$ cat src/rtl/scan_ctrl_if.sv
// Host/DUT-side bundle for scan_ctrl: op request, dump read stream, load write stream and scan pins.
//   op_*    : operation request handshake (op_load_i selects DUMP=0 / LOAD=1)
//   rd_*    : dump words towards the host
//   wr_*    : load words from the host
//   scan_*  : scan chain control and data, dut_run_o freezes the instrumented DUT
//   busy_o / done_o : operation status
// The slave modport is the controller; master is the host/DUT side.
interface scan_ctrl_if #(
  parameter int unsigned WORD_W = 32
);
  logic              op_valid_i;
  logic              op_ready_o;
  logic              op_load_i;
  logic              dut_run_o;
  logic              scan_en_o;
  logic              scan_in_o;
  logic              scan_out_i;
  logic [WORD_W-1:0] rd_data_o;
  logic              rd_valid_o;
  logic              rd_ready_i;
  logic [WORD_W-1:0] wr_data_i;
  logic              wr_valid_i;
  logic              wr_ready_o;
  logic              busy_o;
  logic              done_o;

  modport slave (
    input  op_valid_i, op_load_i, scan_out_i, rd_ready_i, wr_data_i, wr_valid_i,
    output op_ready_o, dut_run_o, scan_en_o, scan_in_o, rd_data_o, rd_valid_o,
           wr_ready_o, busy_o, done_o
  );

  modport master (
    output op_valid_i, op_load_i, scan_out_i, rd_ready_i, wr_data_i, wr_valid_i,
    input  op_ready_o, dut_run_o, scan_en_o, scan_in_o, rd_data_o, rd_valid_o,
           wr_ready_o, busy_o, done_o
  );
endinterface

$ cat src/rtl/scan_ctrl.sv
// Scan chain controller for the instrumented DUT.
//   DUMP freezes the DUT and streams the chain out as WORD_W-bit words while looping the
//   chain back on itself, so the DUT state is unchanged afterwards.
//   LOAD takes words from the host and shifts them in; the first bit shifted ends at the tail.
// Ports:
//   clk  : clock
//   rst  : asynchronous active-high reset
//   bus  : scan_ctrl_if.slave (op request, rd/wr word streams, scan pins, status)
module scan_ctrl #(
  parameter int unsigned CHAIN_LEN = 16,
  parameter int unsigned WORD_W    = 32
) (
  input  logic        clk,
  input  logic        rst,
  scan_ctrl_if.slave  bus
);

  localparam int unsigned CW = $clog2(CHAIN_LEN + 1);
  localparam int unsigned BW = (WORD_W > 1) ? $clog2(WORD_W) : 1;

  typedef enum logic [2:0] {
    IDLE,
    D_SHIFT,
    D_EMIT,
    L_FETCH,
    L_SHIFT,
    DONE
  } state_t;

  state_t            state;
  logic [CW-1:0]     cnt;
  logic [BW-1:0]     bidx;
  logic [WORD_W-1:0] word_q;
  logic [WORD_W-1:0] dump_word;
  logic [CW-1:0]     cnt_inc;
  logic              last_bit;
  logic              word_end;

  // Word being assembled with the current tail bit dropped into its slot.
  always_comb begin
    dump_word       = word_q;
    dump_word[bidx] = bus.scan_out_i;
  end

  assign cnt_inc  = cnt + CW'(1);
  assign last_bit = (cnt_inc == CW'(CHAIN_LEN));
  assign word_end = (bidx == BW'(WORD_W - 1));

  // Loopback keeps the chain intact during DUMP; LOAD feeds the buffer LSB first.
  assign bus.scan_in_o = (state == D_SHIFT) ? bus.scan_out_i :
                         (state == L_SHIFT) ? word_q[0]      : 1'b0;

  // Control FSM; outputs are registered alongside the state they belong to.
  always_ff @(posedge clk or posedge rst) begin
    if (rst) begin
      state          <= IDLE;
      cnt            <= '0;
      bidx           <= '0;
      word_q         <= '0;
      bus.op_ready_o <= 1'b1;
      bus.dut_run_o  <= 1'b1;
      bus.scan_en_o  <= 1'b0;
      bus.rd_data_o  <= '0;
      bus.rd_valid_o <= 1'b0;
      bus.wr_ready_o <= 1'b0;
      bus.busy_o     <= 1'b0;
      bus.done_o     <= 1'b0;
    end else begin
      case (state)
        IDLE: begin
          if (bus.op_valid_i && bus.op_ready_o) begin
            bus.op_ready_o <= 1'b0;
            bus.busy_o     <= 1'b1;
            bus.dut_run_o  <= 1'b0;
            cnt            <= '0;
            bidx           <= '0;
            word_q         <= '0;
            if (bus.op_load_i) begin
              state          <= L_FETCH;
              bus.wr_ready_o <= 1'b1;
            end else begin
              state         <= D_SHIFT;
              bus.scan_en_o <= 1'b1;
            end
          end
        end

        D_SHIFT: begin
          word_q <= dump_word;
          cnt    <= cnt_inc;
          bidx   <= bidx + BW'(1);
          if (word_end || last_bit) begin
            state          <= D_EMIT;
            bus.scan_en_o  <= 1'b0;
            bus.rd_valid_o <= 1'b1;
            bus.rd_data_o  <= dump_word;
          end
        end

        // Hold the word until the host takes it; the chain does not move meanwhile.
        D_EMIT: begin
          if (bus.rd_ready_i) begin
            bus.rd_valid_o <= 1'b0;
            if (cnt == CW'(CHAIN_LEN)) begin
              state      <= DONE;
              bus.done_o <= 1'b1;
            end else begin
              state         <= D_SHIFT;
              bus.scan_en_o <= 1'b1;
              word_q        <= '0;
              bidx          <= '0;
            end
          end
        end

        L_FETCH: begin
          if (bus.wr_valid_i) begin
            state          <= L_SHIFT;
            bus.wr_ready_o <= 1'b0;
            bus.scan_en_o  <= 1'b1;
            word_q         <= bus.wr_data_i;
            bidx           <= '0;
          end
        end

        // Surplus bits of the last word are simply never shifted.
        L_SHIFT: begin
          word_q <= word_q >> 1;
          cnt    <= cnt_inc;
          bidx   <= bidx + BW'(1);
          if (word_end || last_bit) begin
            bus.scan_en_o <= 1'b0;
            if (last_bit) begin
              state      <= DONE;
              bus.done_o <= 1'b1;
            end else begin
              state          <= L_FETCH;
              bus.wr_ready_o <= 1'b1;
            end
          end
        end

        DONE: begin
          state          <= IDLE;
          bus.done_o     <= 1'b0;
          bus.dut_run_o  <= 1'b1;
          bus.op_ready_o <= 1'b1;
          bus.busy_o     <= 1'b0;
          bidx           <= '0;
        end

        default: state <= IDLE;
      endcase
    end
  end

endmodule
$ cat src/flat_wrapper.sv
// flat-port wrapper written by rule: the top's interface ports become plain ports
module scan_ctrl_flat 
#(
  parameter int unsigned CHAIN_LEN = 16,
  parameter int unsigned WORD_W    = 32
)
  (clk, rst, bus_op_valid_i, bus_op_load_i, bus_scan_out_i, bus_rd_ready_i, bus_wr_data_i, bus_wr_valid_i, bus_op_ready_o, bus_dut_run_o, bus_scan_en_o, bus_scan_in_o, bus_rd_data_o, bus_rd_valid_o, bus_wr_ready_o, bus_busy_o, bus_done_o);
  scan_ctrl_if #(.WORD_W(WORD_W)) bus_i ();
  input  logic clk;
  input  logic rst;
  input wire logic [$bits(bus_i.op_valid_i)-1:0] bus_op_valid_i;
  input wire logic [$bits(bus_i.op_load_i)-1:0] bus_op_load_i;
  input wire logic [$bits(bus_i.scan_out_i)-1:0] bus_scan_out_i;
  input wire logic [$bits(bus_i.rd_ready_i)-1:0] bus_rd_ready_i;
  input wire logic [$bits(bus_i.wr_data_i)-1:0] bus_wr_data_i;
  input wire logic [$bits(bus_i.wr_valid_i)-1:0] bus_wr_valid_i;
  output wire logic [$bits(bus_i.op_ready_o)-1:0] bus_op_ready_o;
  output wire logic [$bits(bus_i.dut_run_o)-1:0] bus_dut_run_o;
  output wire logic [$bits(bus_i.scan_en_o)-1:0] bus_scan_en_o;
  output wire logic [$bits(bus_i.scan_in_o)-1:0] bus_scan_in_o;
  output wire logic [$bits(bus_i.rd_data_o)-1:0] bus_rd_data_o;
  output wire logic [$bits(bus_i.rd_valid_o)-1:0] bus_rd_valid_o;
  output wire logic [$bits(bus_i.wr_ready_o)-1:0] bus_wr_ready_o;
  output wire logic [$bits(bus_i.busy_o)-1:0] bus_busy_o;
  output wire logic [$bits(bus_i.done_o)-1:0] bus_done_o;
  assign bus_i.op_valid_i = bus_op_valid_i;
  assign bus_i.op_load_i = bus_op_load_i;
  assign bus_i.scan_out_i = bus_scan_out_i;
  assign bus_i.rd_ready_i = bus_rd_ready_i;
  assign bus_i.wr_data_i = bus_wr_data_i;
  assign bus_i.wr_valid_i = bus_wr_valid_i;
  assign bus_op_ready_o = bus_i.op_ready_o;
  assign bus_dut_run_o = bus_i.dut_run_o;
  assign bus_scan_en_o = bus_i.scan_en_o;
  assign bus_scan_in_o = bus_i.scan_in_o;
  assign bus_rd_data_o = bus_i.rd_data_o;
  assign bus_rd_valid_o = bus_i.rd_valid_o;
  assign bus_wr_ready_o = bus_i.wr_ready_o;
  assign bus_busy_o = bus_i.busy_o;
  assign bus_done_o = bus_i.done_o;
  scan_ctrl #(.CHAIN_LEN(CHAIN_LEN), .WORD_W(WORD_W)) u_core (.clk(clk), .rst(rst), .bus(bus_i));
endmodule
$ cat config.mk
export PLATFORM = asap7
export DESIGN_NAME = scan_ctrl_flat
export DESIGN_NICKNAME = d
export VERILOG_FILES = /design/src/rtl/scan_ctrl_if.sv /design/src/rtl/scan_ctrl.sv /design/src/flat_wrapper.sv
export SDC_FILE = /design/constraint.sdc
export NUM_CORES = 1
export LEC_CHECK = 0
export BUFFER_PORTS_ARGS = -buffer_cell BUFx4_ASAP7_75t_R
export CAP_MARGIN = 20
export CELL_PAD_IN_SITES_DETAIL_PLACEMENT = 0
export CELL_PAD_IN_SITES_GLOBAL_PLACEMENT = 1
export CORE_MARGIN = 1.2
export CORE_UTILIZATION = 40
export CORNER = BC
export DETAILED_ROUTE_END_ITERATION = 8
export GPL_ROUTABILITY_DRIVEN = 1
export GPL_TIMING_DRIVEN = 0
export PLACE_DENSITY = 0.8
export RECOVER_POWER = 25
export SLEW_MARGIN = 10
export SYNTH_ARGS = -nofsm -noshare
export SYNTH_HDL_FRONTEND = slang
export SYNTH_SLANG_ARGS = --single-unit
$ cat constraint.sdc
# times in ps, capacitances in fF
create_clock -name clk -period 214 [get_ports clk]
set_input_delay 10.7 -clock clk [delete_from_list [all_inputs] [get_ports clk]]
set_output_delay 10.7 -clock clk [all_outputs]
set_load 0.5 [all_outputs]
==> results of run 1 <==
## worst max-delay path, stage by stage, from the launching register on
cell	delay [ps]
DFFASRHQNx1	54
BUFx3	20
OA211x2	27
AO221x1	28
BUFx6f	18
BUFx6f	15
OA211x2	27
OAI22x1	9
## Yosys cell counts (3+ instances only)
library cell   n  share of area (%)
AOI22x1        4               0.72
AND4x1        12                1.5
AOI21x1       35                5.0
NAND2x1       28                3.0
AND3x1        16                1.7
AOI211x1       5                1.1
OA21x2        13                1.6
AO32x1         4               0.57
OR4x1          3               0.38
AO21x1        22                2.4
AND2x2        14                1.5
OR5x1          4               0.57
DFFASRHQNx1   83                 39
OAI21x1        8                1.1
AND5x1         6               0.86
OA211x2       58                8.3
BUFx3          5               0.54
INVx1         98                5.3
OR3x1         16                1.7
OA222x2       30                6.4
NOR2x1         9               0.97
BUFx2         44                3.9
BUFx6f         3               0.54
OR2x2         28                3.0
OAI22x1       31                5.5
## stage by stage
stage | TNS, ps | std cells | setup slack, ps
3_5_place_dp | -467 | 863 | -17.2
6_report | -10.6 | 947 | -1.70
2_1_floorplan | 0 | 679 | 6.07
3_3_place_gp | -379 | 861 | -16.0
4_1_cts | -3.60 | 932 | -3.60
5_1_grt | -168 | 947 | -5.74
## metal layers
layer  wire (um)  vias to the layer above  global-route usage, %
M4           205                       68                   1.94
M1             -                     2560                      -
M6             0                        0                      0
M7             0                        -                      0
M5            58                        0                   2.46
M2           815                     3970                   21.6
M3          1130                      520                   19.5
## worst paths after layout
| kind | end | depth (start not counted) | slack [ps] |
|---|---|---|---|
| setup / recovery | u_core.word_q[8] | 7 | -2 |
| hold / removal | u_core.bus.rd_valid_o | 4 | 2 |
| setup reg to reg | u_core.word_q[8] | 7 | -2 |
| hold reg to reg | u_core.bus.rd_data_o[27] | 1 | 39 |
| max in group asynchronous | u_core.bus.op_ready_o | 6 | 90 |
| min in group asynchronous | u_core.word_q[5] | 5 | 9 |
## registers in the layout (all words and copies together), names as in the netlist
| register | count |
|---|---|
| u_core.bidx | 5 |
| u_core.bus.busy_o | 1 |
| u_core.bus.done_o | 1 |
| u_core.bus.op_ready_o | 1 |
| u_core.bus.rd_data_o | 32 |
| u_core.bus.rd_valid_o | 1 |
| u_core.bus.scan_en_o | 1 |
| u_core.bus.wr_ready_o | 1 |
| u_core.cnt | 5 |
| u_core.state | 3 |
| u_core.word_q | 32 |
## area by class of cell
| class | count | area share, % |
|---|---|---|
| Sequential cell | 83 | 30.0 |
| Clock inverter | 2 | 0.139 |
| Buffer | 55 | 5.04 |
| Inverter | 99 | 4.17 |
| Clock buffer | 11 | 1.27 |
| Tap cell | 104 | 2.89 |
| Tie cell | 83 | 3.46 |
| Timing Repair Buffer | 151 | 13.4 |
| Multi-Input combinational cell | 359 | 39.6 |
## cells by family after synthesis
| kind of cell | count (synthesis) | share of synthesized area (%) |
|---|---|---|
| AOI/OAI and AO/OA | 216 | 33.9 |
| xor gates and xnor gates | 1 | 0.197 |
| buffers and inverters | 154 | 11.0 |
| DFF | 83 | 38.6 |
| other | 1 | 0.0537 |
| and+or+nand+nor | 142 | 16.2 |
## timing repair
action / 4_1_cts / 5_1_grt
gates resized for setup: 25 / 19
pin swaps: 8 / 21
cloned: 1 / 1
setup endpoints to repair: 63 / 59
hold buffers: 40 / 0
hold endpoints to repair: 47 / 0
setup buffers: 15 / 14
## power groups by stage
| stage | registers [mW] | logic (mW) | clock network, mW |
|---|---|---|---|
| 2_1_floorplan | 1.01 | 1.82 | 0 |
| 3_3_place_gp | 1.04 | 2.16 | 0 |
| 3_5_place_dp | 1.04 | 2.18 | 0 |
| 4_1_cts | 1.02 | 2.34 | 0.361 |
| 5_1_grt | 1.03 | 2.48 | 0.377 |
| 6_report | 1.02 | 2.41 | 0.357 |
==> metrics.cfg, run 1 <==
[outcome]
status = complete, but fails checks
violations = setup timing

[floorplanning]
die_w_um = 16.7
die_h_um = 16.7
row_count = 52
io_pins = 79
core_area_um2 = 199
start_util_pct = 40.8
dieArea_um2 = 278

[pwr]
p_leak_nw = 63.1
power.switching_mw = 1.62
p_comb_share_pct = 63.6
power.internal_mw = 2.16
max-vdd-ir-drop_mv = 10.9
p_per_area_nw_per_um2 = 36100
pwr-share-seq_pct = 26.9
swShare_pct = 42.8
p_total_mw = 3.78
clockPowerShare_pct = 9.4

[placement]
place_congestion = 0.592
placed_area_um2 = 96.7
port_buffers = 78
post-dp-hpwl_mm = 1.62

[timing]
slew_headroom_pct = 58.0
fin_ws_ps = -1.70
period_share_pct = 101
setup_violations = 10
drv_slew = 0
clock-skew-final_ps = 3.71
min_period_ps = 216
fmax_mhz = 4640
hold_slack_ps = 2.42
worstMarginPinSlew_ps = 134
rsz0062_at_grt = yes
hold_viol_final = 0

[layout]
nFillCells = 1083
final_nets = 880
ff_latch_area_um2 = 31.5
drive_gt1_share_pct = 45.0
postLayoutCellArea_um2 = 105
final_cell_mix = 97 x INVx1, 86 x BUFx4, 83 x DFFASRHQNx1, 83 x TIEHIx1, 72 x BUFx2
final_common_cell = INVx1
fin_util_pct = 52.6
areaGrowthSynthToFinish_pct = 28.7
diodes = 0
multi_input_area_um2 = 41.5

[detailed_routing]
drt_iter0_drc = 192
drc = 0
drt_wl_total_mm = 2.21
ant_nets = 0
dr.pass1.iters = 4
viasPerCell = 7.52
vias = 7118
route.detailed.wl_per_inst_um = 2.33

[critical_path]
required_ps = 248
start_kind = flop
cp.arrival_ps = 250
r2r_start = u_core.state[2]
cp-end-kind = flop
crit_start = u_core.state[2]
worstPathMaxFanout = 8
path_class = flop to flop

[cts]
h-tree-depth = 3
cts_buffers = 9
clockBufferDepth = 2
cts_tree = done
cts_sinks = 83
root_buffer = BUFx4
clock_latency_ps = 50
cts.clk_slew.worst_paths_ps = 19

[yosys]
syn_area_um2 = 81.4
syn_avg_cell_area_um2 = 0.136
syn_inst = 597
seq_area_frac_synth_pct = 38.6
ys_seq_elements = 83
yosys_warnings = 1
synth_flop_cell = DFFASRHQNx1
postSynth.asyncResetShare_pct = 100
ys_types = 37

[worst_hold_path]
hold_start = bus_rd_ready_i
min_path_type = primary input to flop

[grt]
grt_pass1_vias = 6444
grt_pass1_wl_mm = 3.36
grt_max_degree = 37
grt_use_total_pct = 9.39
grt_overflow = 0

[job]
maxCapViolCount = 0

Note: power is estimated with default switching activity, not from simulation.
==> run 2, diff against run 1 <==
Settings changed: PLACE_DENSITY 0.8 to 0.79.
==> metrics.cfg, run 2 (synthesis results as in run 1) <==
[outcome]
status = complete, but fails checks
violations = setup timing

[critical_path]
r2r_start = u_core.cnt[0]
cp-end-kind = flop
reg2regPathDepth = 8  ; +1
path_class = flop to flop
cp.arrival_ps = 254  ; +4 ps
reg2reg_slack_ps = -2  ; about the same
worstReg2RegEnd = u_core.bus.rd_valid_o
required_ps = 251  ; +3 ps
worstPathMaxFanout = 6  ; -2
crit_start = u_core.cnt[0]
start_kind = flop

[layout]
reg_top3 = u_core.bus.rd_data_o x32, u_core.word_q x32
areaGrowthSynthToFinish_pct = 30.4
diodes = 0  ; unchanged
drive_gt1_share_pct = 46.3  ; +1.3 points
fin_util_pct = 53.3  ; +0.72 points
postLayoutCellArea_um2 = 106  ; +1.4%
final_cell_count_no_fill = 958  ; +1.2%
final_cell_mix = 96 x INVx1, 86 x BUFx4, 83 x DFFASRHQNx1, 83 x TIEHIx1, 68 x BUFx2
final_nets = 888  ; +0.91%
final_common_cell = INVx1

[timing]
setup_violations = 1  ; -9
period_share_pct = 101  ; +0.33 points
rsz0062_at_grt = yes
worstMarginPinSlew_ps = 159  ; +24.6 ps
clock-skew-final_ps = 3.57  ; -0.143 ps
fin_setup_tns_ps = -2.40  ; +8.18 ps
fmax_mhz = 4620  ; -0.32%
fin_ws_ps = -2.40  ; -0.696 ps
drv_slew = 0  ; unchanged
slew_headroom_pct = 50.3  ; -7.7 points
min_period_ps = 216  ; +0.696 ps
hold_viol_final = 0  ; unchanged
hold_slack_ps = 4.56  ; +2.14 ps

[floorplanning]
start_util_pct = 40.8  ; unchanged
die_w_um = 16.7  ; unchanged
io_pins = 79  ; unchanged
dieArea_um2 = 278  ; unchanged
row_count = 52  ; unchanged
die_h_um = 16.7  ; unchanged
core_area_um2 = 199  ; unchanged

[grt]
grt_overflow = 0  ; unchanged
grt_use_total_pct = 9.52  ; +0.12 points
grt_pass1_vias = 6397  ; -0.73%
grt_max_degree = 33  ; -11%
grt_pass1_wl_mm = 3.40  ; +1.4%

[cts]
cts_buffers = 9  ; unchanged
root_buffer = BUFx4
clockBufferDepth = 2  ; unchanged
h-tree-depth = 3  ; unchanged
cts_tree = done
clock_latency_ps = 49  ; about the same
cts_sinks = 83  ; unchanged
cts.clk_slew.worst_paths_ps = 21  ; +2 ps

[pwr]
swShare_pct = 42.5  ; -0.32 points
p_leak_nw = 64.4  ; +2.0%
clockPowerShare_pct = 9.6  ; +0.2 points
p_total_mw = 3.96  ; +4.8%
p_per_area_nw_per_um2 = 37300  ; +3.4%
p_comb_share_pct = 64.7  ; +1.1 points
power.internal_mw = 2.28  ; +5.4%
max-vdd-ir-drop_mv = 10.4  ; -5.2%
pwr-share-seq_pct = 25.7  ; -1.2 points
power.switching_mw = 1.68  ; +4.0%

[placement]
dpl.cell_count = 863  ; unchanged
port_buffers = 78  ; unchanged
place_congestion = 0.596  ; +0.54%
placed_area_um2 = 96.7  ; unchanged
dp_slack_ps = -16.2  ; +1.01 ps
post-dp-hpwl_mm = 1.62  ; -0.25%

[detailed_routing]
ant_nets = 0  ; unchanged
drc = 0  ; unchanged
vias = 7238  ; +1.7%
drt_iter0_drc = 169  ; -12%
route.detailed.wl_per_inst_um = 2.33  ; about the same
viasPerCell = 7.56  ; +0.52%
dr.pass1.iters = 4  ; unchanged
drt_wl_total_mm = 2.23  ; +1.2%

[job]
maxCapViolCount = 0  ; unchanged

[worst_hold_path]
hold_start = bus_wr_data_i[4]
holdPathStages = 5  ; +1
min_path_type = primary input to flop
min_to = u_core.word_q[4]

==> run 2: cell count changes in the layout (fill, tap and decap cells not counted), sizes merged <==
cell	previous run	this run
BUF	217	225
INV	101	104
==> run 2: what timing repair did <==
item                                    4_1_cts  5_1_grt
endpoints found under the setup margin       63       62
pin swaps                                     5       10
gates cloned                                  0        2
setup buffers                                17       21
endpoints found under the hold margin        59        0
resized for setup                            30       27
hold buffers                                 39        0
==> run 2: worst max-delay path: stages (launching register included) <==
cell	delay, ps
DFFASRHQNx1	45
BUFx6f	17
OR3x2	25
OR3x2	29
AOI21x1	21
BUFx6f	17
BUFx3	16
BUFx3	14
OA22x2	16
==> run 2: worst max path at each step <==
| stage | endpoint | slack, ps |
|---|---|---|
| finish | u_core.bus.rd_valid_o | -2 |
| global route | bus_scan_in_o | -5 |
| CTS | bus_scan_in_o | -1 |
| detailed placement | u_core.bus.rd_data_o[24] | -16 |
| global placement | u_core.bus.rd_data_o[31] | -16 |
| floorplan | u_core.bus.rd_data_o[15] | 6 |
==> run 2: layout make-up <==
cell class	instances	area [um^2]
clock inverter	5	0.437
tie	83	3.63
inverter	99	4.37
timing repair buffer	159	14.6
sequential	83	31.5
tap	104	3.03
clock buffer	11	1.27
fill	1085	93.2
buffer	55	5.73
multi-input combinational	359	41.7
==> run 2: power by group through the flow <==
stage | sequential, mW | combinational, mW | clock [mW]
finish | 1.02 | 2.56 | 0.381
global route | 1.03 | 2.65 | 0.402
CTS | 1.01 | 2.36 | 0.384
detailed placement | 1.04 | 2.19 | 0
global placement | 1.04 | 2.16 | 0
floorplan | 1.01 | 1.82 | 0
==> run 2: routing by layer <==
| layer | part of all wire [%] | wire, um | track usage (%) | up-vias |
|---|---|---|---|---|
| M6 | 0 | 0 | 0 | 0 |
| M5 | 2.9 | 64 | 2.56 | 0 |
| M4 | 10 | 230 | 1.90 | 73 |
| M3 | 50 | 1110 | 19.1 | 540 |
| M2 | 37 | 824 | 22.7 | 4046 |
| M7 | 0 | 0 | 0 | - |
| M1 | - | - | - | 2579 |
==> run 3, diff against run 2 <==
Settings changed: REMOVE_ABC_BUFFERS set to 1.
==> metrics.cfg, run 3 (synthesis results as in run 1) <==
[layout]
final_common_cell = INVx1
diodes = 0  ; unchanged
final_cell_mix = 96 x INVx1, 86 x BUFx4, 83 x DFFASRHQNx1, 83 x TIEHIx1, 58 x OA211x2
areaGrowthSynthToFinish_pct = 28.9
reg_top3 = u_core.bus.rd_data_o x32, u_core.word_q x32
fin_util_pct = 52.7  ; -0.62 points
final_nets = 863  ; -2.8%
postLayoutCellArea_um2 = 105  ; -1.2%
nFillCells = 1040  ; -4.1%
drive_gt1_share_pct = 45.0  ; -1.2 points

[cts]
cts_buffers = 9  ; unchanged
cts.clk_slew.worst_paths_ps = 20  ; about the same
cts_sinks = 83  ; unchanged
clock_latency_ps = 49  ; about the same
clockBufferDepth = 2  ; unchanged
cts_tree = done
root_buffer = BUFx4
h-tree-depth = 3  ; unchanged

[critical_path]
required_ps = 248  ; -3 ps
reg2regPathDepth = 4  ; -4
cp-end-kind = flop
cp.arrival_ps = 258  ; +5 ps
r2r_start = u_core.state[2]
worstReg2RegEnd = u_core.word_q[13]
worstPathMaxFanout = 33  ; +27
path_class = flop to flop
reg2reg_slack_ps = -10  ; -8 ps
start_kind = flop

[detailed_routing]
ant_nets = 0  ; unchanged
dr.pass1.iters = 4  ; unchanged
viasPerCell = 7.86  ; +4.0%
drc = 0  ; unchanged
route.detailed.wl_per_inst_um = 2.52  ; +8.2%
vias = 7321  ; +1.1%
drt_wl_total_mm = 2.35  ; +5.3%
drt_iter0_drc = 254  ; +50%

[placement]
port_buffers = 78  ; unchanged
place_congestion = 0.560  ; -6.0%
dp_slack_ps = -165  ; -149 ps
placed_area_um2 = 92.8  ; -4.0%
post-dp-hpwl_mm = 1.37  ; -15%

[grt]
grt_pass1_vias = 6617  ; +3.4%
grt_use_total_pct = 9.98  ; +0.47 points
grt_overflow = 0  ; unchanged
grt_pass1_wl_mm = 3.56  ; +4.5%
grt_max_degree = 35  ; +6.1%

[floorplanning]
row_count = 52  ; unchanged
dieArea_um2 = 278  ; unchanged
core_area_um2 = 199  ; unchanged
die_w_um = 16.7  ; unchanged
start_util_pct = 40.8  ; unchanged
die_h_um = 16.7  ; unchanged
io_pins = 79  ; unchanged

[pwr]
max-vdd-ir-drop_mv = 11.5  ; +11%
p_total_mw = 4.06  ; +2.4%
p_leak_nw = 63.0  ; -2.1%
p_per_area_nw_per_um2 = 38700  ; +3.6%

[timing]
clock-skew-final_ps = 3.16  ; -0.406 ps
hold_slack_ps = 2.38  ; -2.18 ps
drv_slew = 0  ; unchanged
setup_violations = 21  ; +20
min_period_ps = 224  ; +7.87 ps
fmax_mhz = 4460  ; -3.5%
period_share_pct = 105  ; +3.7 points
rsz0062_at_grt = yes
slew_headroom_pct = 52.7  ; +2.4 points
fin_ws_ps = -10.3  ; -7.87 ps
hold_viol_final = 0  ; unchanged
worstMarginPinSlew_ps = 151  ; -7.61 ps

[job]
maxCapViolCount = 0  ; unchanged

[worst_hold_path]
hold_start = bus_rd_ready_i
min_path_type = primary input to flop
holdPathStages = 4  ; -1
min_to = u_core.bus.rd_valid_o

[outcome]
status = complete, but fails checks
violations = setup timing

## run 3: changes by cell type in the layout (fill, tap and decap cells not counted), sizes merged
cell and delta:
AO21 +1, AO221 +3, BUF -32, INV -2
NAND2 +3, OR3 +1
## run 3: worst max-delay path, stage by stage (launching register included)
cell	delay, ps
DFFASRHQNx1	57
INVx3	21
OR3x4	50
OA222x2	44
OAI22x1	11
## run 3: timing repair
item	in CTS	in global routing
setup buffers	42	16
setup endpoints to repair	79	54
endpoints found under the hold margin	50	1
pin swaps	6	11
cloned	7	3
hold buffers	38	1
gates resized for setup	20	14
## run 3: layout make-up
class / instances / area [um^2] / area share, %
Timing Repair Buffer: 181 / 18.1 / 17.2
Tap cell: 104 / 3.03 / 2.89
Inverter: 99 / 4.39 / 4.18
Tie cell: 83 / 3.63 / 3.46
Sequential cell: 83 / 31.5 / 30.0
Clock inverter: 3 / 0.248 / 0.236
Clock buffer: 12 / 1.46 / 1.39
Multi-Input combinational cell: 367 / 42.7 / 40.7
## run 3: per-stage QoR
| step | TNS (ps) | cells |
|---|---|---|
| 6_report | -139 | 932 |
| 5_1_grt | -82.9 | 932 |
| 4_1_cts | -6.07 | 913 |
| 3_5_place_dp | -8609 | 811 |
| 3_3_place_gp | -10822 | 806 |
| 2_1_floorplan | -5773 | 624 |
## run 3: how the worst max path moves through the flow
stage,slack (ps),to,cells after the start,from
after floorplan,-121,u_core.bus.rd_data_o[12],5,u_core.state[2]
after global placement,-178,u_core.bus.rd_data_o[12],5,u_core.state[1]
after detailed placement,-165,u_core.word_q[15],5,u_core.state[1]
after CTS,-3,u_core.word_q[15],7,u_core.bidx[0]
after global routing,-6,u_core.word_q[14],4,u_core.state[2]
final,-10,u_core.word_q[13],4,u_core.state[2]
## run 3: layer usage
| layer | routed length [um] | up-vias | global-route usage (%) |
|---|---|---|---|
| M7 | 0 | - | 0 |
| M1 | - | 2548 | - |
| M6 | 0 | 0 | 0 |
| M3 | 1160 | 707 | 20.4 |
| M5 | 65 | 0 | 2.81 |
| M2 | 803 | 3991 | 22.7 |
| M4 | 324 | 75 | 2.70 |
## run 3: power by group
| group | leakage, nW | internal (mW) | switching (mW) |
|---|---|---|---|
| logic | 52.2 | 1.32 | 1.33 |
| clock network | 1.36 | 0.178 | 0.212 |
| registers | 9.42 | 0.821 | 0.199 |
